`src/rtl/sync_mod_counter.sv`:
```
// sync_mod_counter: WIDTH-bit modulus counter with clear/load/enp/ent, ripple carry and wrap pulse; COUNTER_UPDOWN_EN adds down counting
module sync_mod_counter #(
  parameter int WIDTH = 4,
  parameter longint MODULUS = 16,
  parameter longint RESET_VAL = 0
) (
  input  logic             clk,
  input  logic             rst,
  input  logic             clr,
  input  logic             ld,
  input  logic [WIDTH-1:0] d,
  input  logic             enp,
  input  logic             ent,
  input  logic             up_dn,
  output logic [WIDTH-1:0] q,
  output logic             rco,
  output logic             wrap
);
  localparam logic [WIDTH:0]   last_x = (WIDTH+1)'(MODULUS - 1);
  localparam logic [WIDTH-1:0] last_q = WIDTH'(MODULUS - 1);
  localparam logic [WIDTH-1:0] rst_q  = WIDTH'(RESET_VAL);
  logic [WIDTH-1:0] step;
  logic at_last, step_wrap;
  // one extra bit so MODULUS = 2^WIDTH compares without overflow
  assign at_last = {1'b0, q} >= last_x;
`ifdef COUNTER_UPDOWN_EN
  assign step_wrap = up_dn ? at_last : (q == '0);
  assign step      = up_dn ? (at_last ? '0 : q + 1'b1) : (q == '0 ? last_q : q - 1'b1);
  assign rco       = ent & (up_dn ? ({1'b0, q} == last_x) : (q == '0));
`else
  logic unused_up_dn;
  assign unused_up_dn = up_dn;
  assign step_wrap    = at_last;
  assign step         = at_last ? '0 : q + 1'b1;
  assign rco          = ent & ({1'b0, q} == last_x);
`endif
  always_ff @(posedge clk) begin
    if (rst) begin
      q    <= rst_q;
      wrap <= 1'b0;
    end else if (clr) begin
      q    <= '0;
      wrap <= 1'b0;
    end else if (ld) begin
      q    <= d;
      wrap <= 1'b0;
    end else if (enp & ent) begin
      q    <= step;
      wrap <= step_wrap;
    end else begin
      wrap <= 1'b0;
    end
  end
endmodule

```
`config.mk`:
```
export PLATFORM = asap7
export DESIGN_NAME = sync_mod_counter
export DESIGN_NICKNAME = d
export VERILOG_FILES = /design/src/rtl/sync_mod_counter.sv
export SDC_FILE = /design/constraint.sdc
export NUM_CORES = 1
export LEC_CHECK = 0
export BUFFER_PORTS_ARGS = -buffer_cell BUFx2_ASAP7_75t_R
export CAP_MARGIN = 5
export CORE_AREA = 2 2 6.1 6.3
export CORNER = TC
export DETAILED_ROUTE_END_ITERATION = 16
export DIE_AREA = 0 0 8.1 8.3
export SLEW_MARGIN = 0
export SYNTH_ARGS = -nofsm -noshare
export SYNTH_HDL_FRONTEND = slang
export SYNTH_SLANG_ARGS = --single-unit
```
`constraint.sdc`:
```
# times in ps, capacitances in fF
create_clock -name clk -period 340 [get_ports clk]
set_input_delay 0 -clock clk [delete_from_list [all_inputs] [get_ports clk]]
set_output_delay 0 -clock clk [all_outputs]
set_load 10 [all_outputs]
```
# --- Word level (Yosys, flattened, before mapping) ---
# Cells that the tools add are included.
totals:
  reg_bits: 5
  word_cells: 14
op_classes:
  n_addsub: 1
  order_cmp: 1
  n_eq_ne: 1
  muxes: 3
  bitwise_logic: 3
  reduce_logical: 3
op_table:
  columns: ["cell", "count"]
  rows:
  - ["two-way mux 4 bit", 3]
  - ["adder 4 x 1 -> 4 bit, second input constant", 1]
  - ["equality test 4 bit, second input constant", 1]
  - [">= comparator 4 bit, second input constant", 1]
  - ["OR reduction 4 bit", 1]
  - ["AND 1 bit", 2]
  - ["nonzero test 2 bit", 1]
  - ["OR reduction 2 bit", 1]
  - ["NOT 1 bit", 1]

# --- Depth between registers and ports, before layout ---
# Gate-level depths: netlist of run 1.
depth:
  word_depth: 4
  ltp_mapped: 4
  ltp_nobuf: 3

# --- Worst setup path after synthesis of run 1 ---
# No wires, ideal clock.
synth_timing:
  kind: "reg2reg"
  from: "register q[0]"
  to: "register q[1]"
  setup_ps: 20.4
  t_arrival_ps: 174.9
  slack_ps: 144.6
  path_stages_with_launch: 4
  path_buffers: 0
  period_less_slack_ps: 195.4
  path_cell_list: "DFFHQNx1 INVx1 AO21x1 AO32x1"
synth_between:
  elab_chain_len: 4
synth_lines:
  columns: ["element", "line_no", "rtl"]
  rows:
  - ["from (decl)", "15", "output logic [WIDTH-1:0] q,"]
  - ["from (signal assigned)", "39", "q <= rst_q;"]
  - ["from (signal assigned)", "48", "q <= step;"]
  - ["adder 4 x 1 -> 4 bit / >= comparator 4 bit (equally long branches)", "34, 25", null]
  - ["two-way mux 4 bit *", "34", "assign step = at_last ? '0 : q + 1'b1;"]
  - ["two-way mux 4 bit *", "47", "end else if (enp & ent) begin"]
  - ["two-way mux 4 bit *", "44", "end else if (ld) begin"]
# Every way passes the cells marked *; elsewhere a longest branch is shown, timed or not. The select of a mux whose other input is x is not followed.
# A chain may end at the register's enable or synchronous reset.

# --- Worst setup path in the final report of run 1 ---
layout_timing:
  from: "register q[0]"
  to: "output port rco"
layout_between:
  elab_chain_len: 2
layout_lines:
  columns: ["element", "line_no", "rtl"]
  rows:
  - ["equality test 4 bit", "35", "assign rco = ent & ({1'b0, q} == last_x);"]
  - ["AND 1 bit", "35", null]
  - ["to (decl)", "16", "output logic rco,"]
# Every way passes these cells.

==> flow_metrics.tcl, run 1 <==
set metrics [dict create \
    cts.sinks 5 \
    viasPerCell 4.462 \
    async_flop_share 0 \
    synth_warnings 1 \
    initial_core_util 0.2946 \
    finalHoldViolCount 0 \
    worst_pin_slew_ps 57.39 \
    vias 406 \
    ys_ff_latch 5 \
    crit_arrival_ps 235 \
    maxSlewViolCount 0 \
    yosysMostFrequentCell "INVx1" \
    grt_max_degree 9 \
    place.gp.congestion 0.4822 \
    yosysSeqAreaShare 0.3058 \
    critPathMaxStageDelay_ps 71 \
    grt_pass1_wl_um 185 \
    fin_cells 91 \
    status "finished, final reports clean" \
    die_w_um 8.100 \
    vdd_ir_drop_max_mv 1.830 \
    fin_crit_sh 0.6908 \
    die-area_sq_um 67.23 \
    reg2regPathDepth 3 \
    drive_gt1_frac 0.5082 \
    leakage_nw 5.652 \
    diodes 0 \
    dr.first_iter.drc_count 4 \
    fin_setup_tns_ps 0 \
    clk_pin_slew_worst_paths_ps 13 \
    period_minus_slack_ps 234.9 \
    port_buffers 15 \
    synth_flop_cell "DFFHQNx1" \
    critPathRequiredTime_ps 340 \
    dp_cells 87 \
    worstSetupPathType "flop to primary output" \
    postCtsSetupBuffers 0 \
    max_freq_mhz 4258 \
    io_pins 17 \
    area_growth_pct 45.86 \
    synth_top_area_cell "DFFHQNx1" \
    hpwl_um 94.30 \
    maxSlewHeadroom 0.8207 \
    cts_root_buffer "BUFx2" \
    avgSynthCellArea_sq_um 0.1109 \
    drc 0 \
    h-tree-depth 1 \
    slowest_stage "DFFHQNx1" \
    skew_ps 1.175 \
    total_power_uw 47.66 \
    cts_tree "done" \
    startpoint_type "flop" \
    drt-pass1-iter-count 2 \
    crit_chain "OR3x2 -> OR3x1 -> INVx1 -> BUFx2" \
    synth_compound_area_frac 0.2385 \
    insertion_delay_ps 36 \
    overflow 0 \
    tritoncts.num_buffers 3 \
    grtUsageTotal 0.02234 \
    core_area_sq_um 16.18 \
    setup-violations-final 0 \
    cts_resized 0 \
    final_antenna_net_count 0 \
    num_rows 15 \
    synth_comb_area_leader "simple AND/OR/NAND/NOR gates" \
    synth_area_sq_um 4.768 \
    routed_wl_um 113 \
    crit_fanout 6 \
    synth-xor-area-share 0 \
    clockBufferDepth 2 \
    syn_inst 43 \
    synthTopCellsByArea "DFFHQNx1 (31%), AND2x2 (9.2%), INVx1 (8.3%)" \
    cp-end-kind "primary output" \
    synth-simple-area-share 0.3578 \
    hold_path_class "input port to flop" \
    hold_buffers 0 \
    post_drt_wl_per_cell_um 1.242 \
    grt_pass1_vias 401 \
    synthAdderAreaFrac 0 \
    synth_commonest_cells "INVx1 (9), AND2x2 (5), DFFHQNx1 (5)" \
    power.density_nw_per_um2 6853 \
    finalNetCount 73 \
    synth_fp_nets 54 \
    grt_setup_unrepaired "no" \
    die_h_um 8.300 \
    max_cap_viol_count 0 \
    synth_cell_type_count 21 \
    synth_top_area_frac 0.3058 \
    min_path_cells 3 \
]
-- path summary, 6_finish.rpt --
check                      endpoint               from  slack (ps)
setup / recovery                rco  q[0]$_SDFFE_PP0P_         105
setup reg to reg  q[3]$_SDFFE_PP0P_  q[0]$_SDFFE_PP0P_         145
hold reg to reg     wrap$_SDFF_PP0_  q[3]$_SDFFE_PP0P_          78
hold / removal    q[0]$_SDFFE_PP0P_                rst         0.2
-- sequential cells by signal, summed over array words and instances (netlist names) --
register  count
q             4
wrap          1
-- where the power goes --
group	switching [mW]	leakage (nW)	internal, mW
Combinational	0.00524	4.27	0.00419
Sequential	0.000783	1.11	0.0182
Clock	0.00748	0.273	0.0118
Total	0.0135	5.65	0.0341
-- routing by layer --
layer,vias to the layer above,part of all wire,routed length (um),track usage
M1,181,-,-,-
M2,195,0.45,51,0.05070
M3,22,0.32,36,0.02646
M4,8,0.11,12,0.01140
M5,0,0.12,13,0.02489
M6,0,0,0,0
M7,-,0,0,0
-- area by class of cell --
type | instances | area [sq um]
fillers | 87 | 9.229
multi-input cells | 28 | 2.843
flip-flops and latches | 5 | 1.458
repair buffers | 15 | 1.094
well taps | 30 | 0.8748
inverters | 9 | 0.3937
clock buffers | 4 | 0.2916
-- kinds of logic after synthesis --
kind of cell / Yosys count
flip-flops: 5
AND/OR/NAND/NOR: 18
buffers and inverters: 10
AO/OA/AOI/OAI: 10
-- critical path, delay by kind of cell, from the launching register on --
family,cells,cell delay (ps)
flops,1,71
simple gates,2,81
buf+inv,2,45
-- cells in the final DEF (no fill, tap or decap) --
master | netlist | routed
OA21x2 | 2 | 2
INVx1 | 9 | 9
OAI21x1 | 1 | 1
AO21x1 | 2 | 2
OR3x2 | 1 | 1
BUFx2 | 1 | 19
OR2x2 | 1 | 1
NOR2x2 | 1 | 1
AND2x2 | 5 | 5
AO22x1 | 1 | 1
AND5x1 | 1 | 1
OR5x1 | 1 | 1
AO32x1 | 1 | 1
AO221x2 | 1 | 1
AND3x1 | 2 | 2
NOR2x1 | 3 | 3
AOI21x1 | 1 | 1
OA211x2 | 1 | 1
OR3x1 | 2 | 2
NAND2x1 | 1 | 1
DFFHQNx1 | 5 | 5
-- stage by stage --
stage	util	hold slack [ps]	cell area (sq um)	setup slack, ps
floorplan	-	16.16	4.768	144.6
global placement	0.4117	39.58	6.663	145.6
detailed placement	0.4117	40.49	6.663	145.4
CTS	0.4297	0.9355	6.955	104.3
global route	0.4297	1.454	6.955	98.34
finish	0.4297	0.1989	6.955	105.1
Power figures use the tool's default switching activity.
==> inputs of run 2 (changes only) <==
clock period = 210 ps   (was 340 ps; I/O delays follow)
==> flow_metrics.tcl, run 2 (synthesis results as in run 1) <==
set metrics [dict create \
    internal_power_uw 56.24 \
    min_path_cells 3 \
    dr.first_iter.drc_count 27 \
    grt_max_degree 9 \
    cts_tree "done" \
    insertion_delay_ps 35 \
    fin_cells 96 \
    clkPwrFrac 0.393 \
    crit_fanout 3 \
    vias 435 \
    hp-start "d[1]" \
    post_drt_wl_per_cell_um 1.219 \
    overflow 0 \
    cts.sinks 5 \
    largestRegisters "q (4), wrap (1)" \
    max_cap_viol_count 0 \
    place.gp.congestion 0.4876 \
    worstHoldEndpoint "q[1]$_SDFFE_PP0P_" \
    final_antenna_net_count 0 \
    clockBufferDepth 2 \
    m3WireLength_um 37 \
    worst_pin_slew_ps 51.03 \
    die_h_um 8.300 \
    placed_cell_area_sq_um 6.926 \
    die_w_um 8.100 \
    cp-end-kind "primary output" \
    io_pins 17 \
    port_buffers 15 \
    finalHoldViolCount 0 \
    num-fill-cells 99 \
    routed_wl_um 117 \
    skew_ps 1.686 \
    drt-pass1-iter-count 2 \
    num_rows 15 \
    area_growth_pct 55.65 \
    largest_register_ff_count 4 \
    fin_area_sq_um 7.421 \
    h-tree-depth 1 \
    clk_pin_slew_worst_paths_ps 13 \
    fin_setup_tns_ps 0 \
    grtUsageTotal 0.02224 \
    tritoncts.num_buffers 3 \
    viasPerCell 4.531 \
    reg2regPathDepth 4 \
    status "finished, final reports clean" \
    hpwl_um 96.10 \
    wl_m2_um 56 \
    drive_gt1_frac 0.5455 \
    drc 0 \
    hold_path_class "input port to flop" \
    period_minus_slack_ps 200.2 \
    core_area_sq_um 16.18 \
    setup-violations-final 0 \
    fin_crit_sh 0.9532 \
    critPathRequiredTime_ps 210 \
    power.density_nw_per_um2 10480 \
    startpoint_type "flop" \
    maxSlewHeadroom 0.8405 \
    dp_cells 90 \
    final_cell_mix "BUFx2 (19), INVx1 (9), AND2x2 (5), DFFHQNx1 (5), BUFx3 (4)" \
    seqPwrFrac 0.387 \
    grt_pass1_vias 405 \
    worstSetupPathType "flop to primary output" \
    diodes 0 \
    reg2reg_from "q[1]$_SDFFE_PP0P_" \
    final_common_cell "BUFx2" \
    total_power_uw 77.76 \
    initial_core_util 0.2946 \
    top_register "q" \
    grt_setup_unrepaired "no" \
    combPwrFrac 0.220 \
    maxSlewViolCount 0 \
    wl_m4_um 9 \
    p_sw_uw 21.51 \
    grt_pass1_wl_um 188 \
    vdd_ir_drop_max_mv 3.567 \
    crit_arrival_ps 200 \
    p_sw_frac 0.2766 \
    r2r_end "q[3]$_SDFFE_PP0P_" \
    max_freq_mhz 4996 \
    leakage_nw 6.600 \
    r2r_setup_slack_ps 21 \
    finalNetCount 78 \
    die-area_sq_um 67.23 \
    cts_root_buffer "BUFx2" \
]
run 2: cell types whose count changed in the layout (fill, tap and decap cells not counted):
cell / before / now
BUFx3: 0 / 4
BUFx4f: 0 / 1
run 2: what timing repair did:
action	4_1_cts	5_1_grt
endpoints found under the setup margin	1	1
resized for setup	1	1
setup buffers	0	1
pin swaps	0	1
hold buffers	1	0
endpoints found under the hold margin	1	0
run 2: stage by stage:
step	util	setup WS, ps	hold WS [ps]
6_report	0.4586	9.837	1.797
3_5_place_dp	0.4279	35.50	39.40
2_1_floorplan	-	14.62	16.16
5_1_grt	0.4586	2.728	0.7600
3_3_place_gp	0.4279	36.30	39.47
4_1_cts	0.4514	1.478	1.303
run 2: layout make-up:
| type | instances | area (sq um) | area share |
|---|---|---|---|
| Inverter | 9 | 0.3937 | 0.05305 |
| Clock buffer | 4 | 0.2916 | 0.03929 |
| Timing Repair Buffer | 20 | 1.560 | 0.2102 |
| Tap cell | 30 | 0.8748 | 0.1179 |
| Sequential cell | 5 | 1.458 | 0.1965 |
| Multi-Input combinational cell | 28 | 2.843 | 0.3831 |
run 2: worst max-delay path by stage:
stage | start | end | slack (ps) | depth (start not counted)
2_1_floorplan | q[0]$_SDFFE_PP0P_ | q[1]$_SDFFE_PP0P_ | 15 | 3
3_3_place_gp | q[0]$_SDFFE_PP0P_ | rco | 36 | 4
3_5_place_dp | q[0]$_SDFFE_PP0P_ | rco | 35 | 4
4_1_cts | q[0]$_SDFFE_PP0P_ | rco | 1 | 4
5_1_grt | q[1]$_SDFFE_PP0P_ | rco | 3 | 4
6_report | q[1]$_SDFFE_PP0P_ | rco | 10 | 4
run 2: layer usage:
metal / track usage / part of all wire
M7: 0 / 0
M6: 0 / 0
M5: 0.02302 / 0.11
M4: 0.007199 / 0.077
M3: 0.02786 / 0.32
M2: 0.05389 / 0.48
run 2: power groups by stage:
stage,Clock (mW),Combinational [mW],Sequential (mW)
detailed placement,0,0.0169,0.0308
global route,0.0322,0.0179,0.0301
finish,0.0306,0.0171,0.0301
global placement,0,0.0169,0.0308
floorplan,0,0.0102,0.0313
CTS,0.0310,0.0173,0.0301
run 2: critical path: stages, from the launching register on:
cell	delay (ps)
DFFHQNx1	53
OR3x2	41
OR3x1	31
INVx1	11
BUFx4f	27
==> inputs of run 3 (changes only) <==
==> constraint.sdc (replaced) <==
# times in ps, capacitances in fF
create_clock -name clk -period 210 [get_ports clk]
set_input_delay 10.5 -clock clk [delete_from_list [all_inputs] [get_ports clk]]
set_output_delay 10.5 -clock clk [all_outputs]
set_load 10 [all_outputs]
==> flow_metrics.tcl, run 3 (synthesis results as in run 1) <==
set metrics [dict create \
    viasPerCell 4.438 \
    drc 0 \
    worstSetupPathType "flop to primary output" \
    critPathRequiredTime_ps 200 \
    tritoncts.num_buffers 3 \
    slowest_stage "DFFHQNx1" \
    dr.first_iter.drc_count 24 \
    num_rows 15 \
    route.top_layer_used "M5" \
    internal_power_uw 56.24 \
    grt_setup_unrepaired "yes" \
    grtUsageTotal 0.02234 \
    grt_pass1_wl_um 188 \
    combPwrFrac 0.220 \
    maxSlewViolCount 0 \
    m3WireLength_um 37 \
    grt_pass1_vias 408 \
    reg2reg_from "q[0]$_SDFFE_PP0P_" \
    io_pins 17 \
    grt_max_degree 9 \
    max_freq_mhz 4851 \
    wl_m4_um 11 \
    p_sw_frac 0.2762 \
    crit_chain "OR3x2 -> OR3x1 -> INVx1 -> BUFx6f" \
    place.gp.congestion 0.4876 \
    post_drt_wl_per_cell_um 1.229 \
    leakage_nw 6.846 \
    crit_cells 4 \
    insertion_delay_ps 35 \
    clkPwrFrac 0.393 \
    final_core_util 0.4613 \
    diodes 0 \
    power.density_nw_per_um2 10410 \
    r2r_setup_slack_ps 22 \
    final_common_cell "BUFx2" \
    cts_tree "done" \
    h-tree-depth 1 \
    seqPwrFrac 0.387 \
    core_area_sq_um 16.18 \
    r2r_end "q[3]$_SDFFE_PP0P_" \
    critPathMaxStageDelay_ps 54 \
    setup.worst_path.end "rco" \
    cts_root_buffer "BUFx2" \
    crit_buf_inv 2 \
    top_register "q" \
    finalHoldViolCount 0 \
    hold_path_class "input port to flop" \
    clk_pin_slew_worst_paths_ps 13 \
    cts.sinks 5 \
    startpoint_type "flop" \
    period_minus_slack_ps 206.1 \
    drive_gt1_frac 0.5455 \
    area_growth_pct 56.56 \
    fin_crit_sh 0.9817 \
    cp_top_family "simple AND/OR/NAND/NOR gates" \
    die_h_um 8.300 \
    cp-startpoint "q[0]$_SDFFE_PP0P_" \
    overflow 0 \
    die_w_um 8.100 \
    vdd_ir_drop_max_mv 3.606 \
    drt-pass1-iter-count 2 \
    status "finished, final reports clean" \
    fin_cells 96 \
    initial_core_util 0.2946 \
    skew_ps 1.692 \
    port_buffers 15 \
    finalNetCount 78 \
    final_antenna_net_count 0 \
    reg2regPathDepth 4 \
    cp-end-kind "primary output" \
    crit_arrival_ps 196 \
    hp-start "rst" \
    maxSlewHeadroom 0.8405 \
    crit_fanout 2 \
    largestRegisters "q (4), wrap (1)" \
    largest_register_ff_count 4 \
    wl_m2_um 55 \
    hpwl_um 96.10 \
    final_cell_mix "BUFx2 (18), INVx1 (9), AND2x2 (5), BUFx3 (5), DFFHQNx1 (5)" \
    hold_buffers 0 \
    die-area_sq_um 67.23 \
    routed_wl_um 118 \
    dp_cells 90 \
    clockBufferDepth 2 \
    setup-violations-final 0 \
    p_sw_uw 21.47 \
    max_cap_viol_count 0 \
    worst_pin_slew_ps 51.03 \
    vias 426 \
]
-- run 3: changes by cell type in the layout (fill, tap and decap cells not counted) --
cell | before | now
BUFx2 | 19 | 18
BUFx3 | 4 | 5
BUFx4f | 1 | 0
BUFx6f | 0 | 1
-- run 3: cell type report --
class	count	area, sq um
repair buffers	20	1.604
well taps	30	0.8748
flip-flops and latches	5	1.458
inverters	9	0.3937
multi-input cells	28	2.843
fillers	94	8.719
clock buffers	4	0.2916
-- run 3: worst min path at each step --
stage          cells past startpoint                end
2_1_floorplan                      2  q[0]$_SDFFE_PP0P_
3_3_place_gp                       3  q[0]$_SDFFE_PP0P_
3_5_place_dp                       3  q[0]$_SDFFE_PP0P_
4_1_cts                            3  q[0]$_SDFFE_PP0P_
5_1_grt                            3  q[1]$_SDFFE_PP0P_
6_report                           3  q[0]$_SDFFE_PP0P_
-- run 3: power groups by stage --
stage / Clock [mW] / Sequential [mW] / Combinational, mW
after detailed placement: 0 / 0.0308 / 0.0169
after global placement: 0 / 0.0308 / 0.0169
final: 0.0306 / 0.0301 / 0.0171
after floorplan: 0 / 0.0313 / 0.0102
after CTS: 0.0310 / 0.0301 / 0.0170
after global routing: 0.0322 / 0.0301 / 0.0179
-- run 3: stage by stage --
stage               cell area [sq um]  power, mW  setup slack [ps]  TNS, ps  hold WS (ps)
floorplan                       4.768    0.04145             11.61        0         26.66
global placement                6.926    0.04767             25.80        0         49.97
detailed placement              6.926    0.04772             25.00        0         49.90
CTS                             7.348    0.07799            0.1911        0         10.42
global route                    7.465    0.08021            -3.128   -3.128         11.26
finish                          7.465    0.07771             3.853        0         10.19
-- run 3: routing by layer --
layer / up-vias / track usage
M7: - / 0
M6: 0 / 0
M5: 0 / 0.02302
M4: 8 / 0.007199
M3: 24 / 0.02832
M2: 203 / 0.05389
M1: 191 / -
-- run 3: what timing repair did --
item	4_1_cts	5_1_grt
endpoints found under the setup margin	1	1
setup buffers	1	1
resized for setup	2	1
pin swaps	1	0
-- run 3: worst min-delay path, cell delays in order --
cell	delay (ps)
BUFx2	15
NOR2x2	13
OA21x2	19
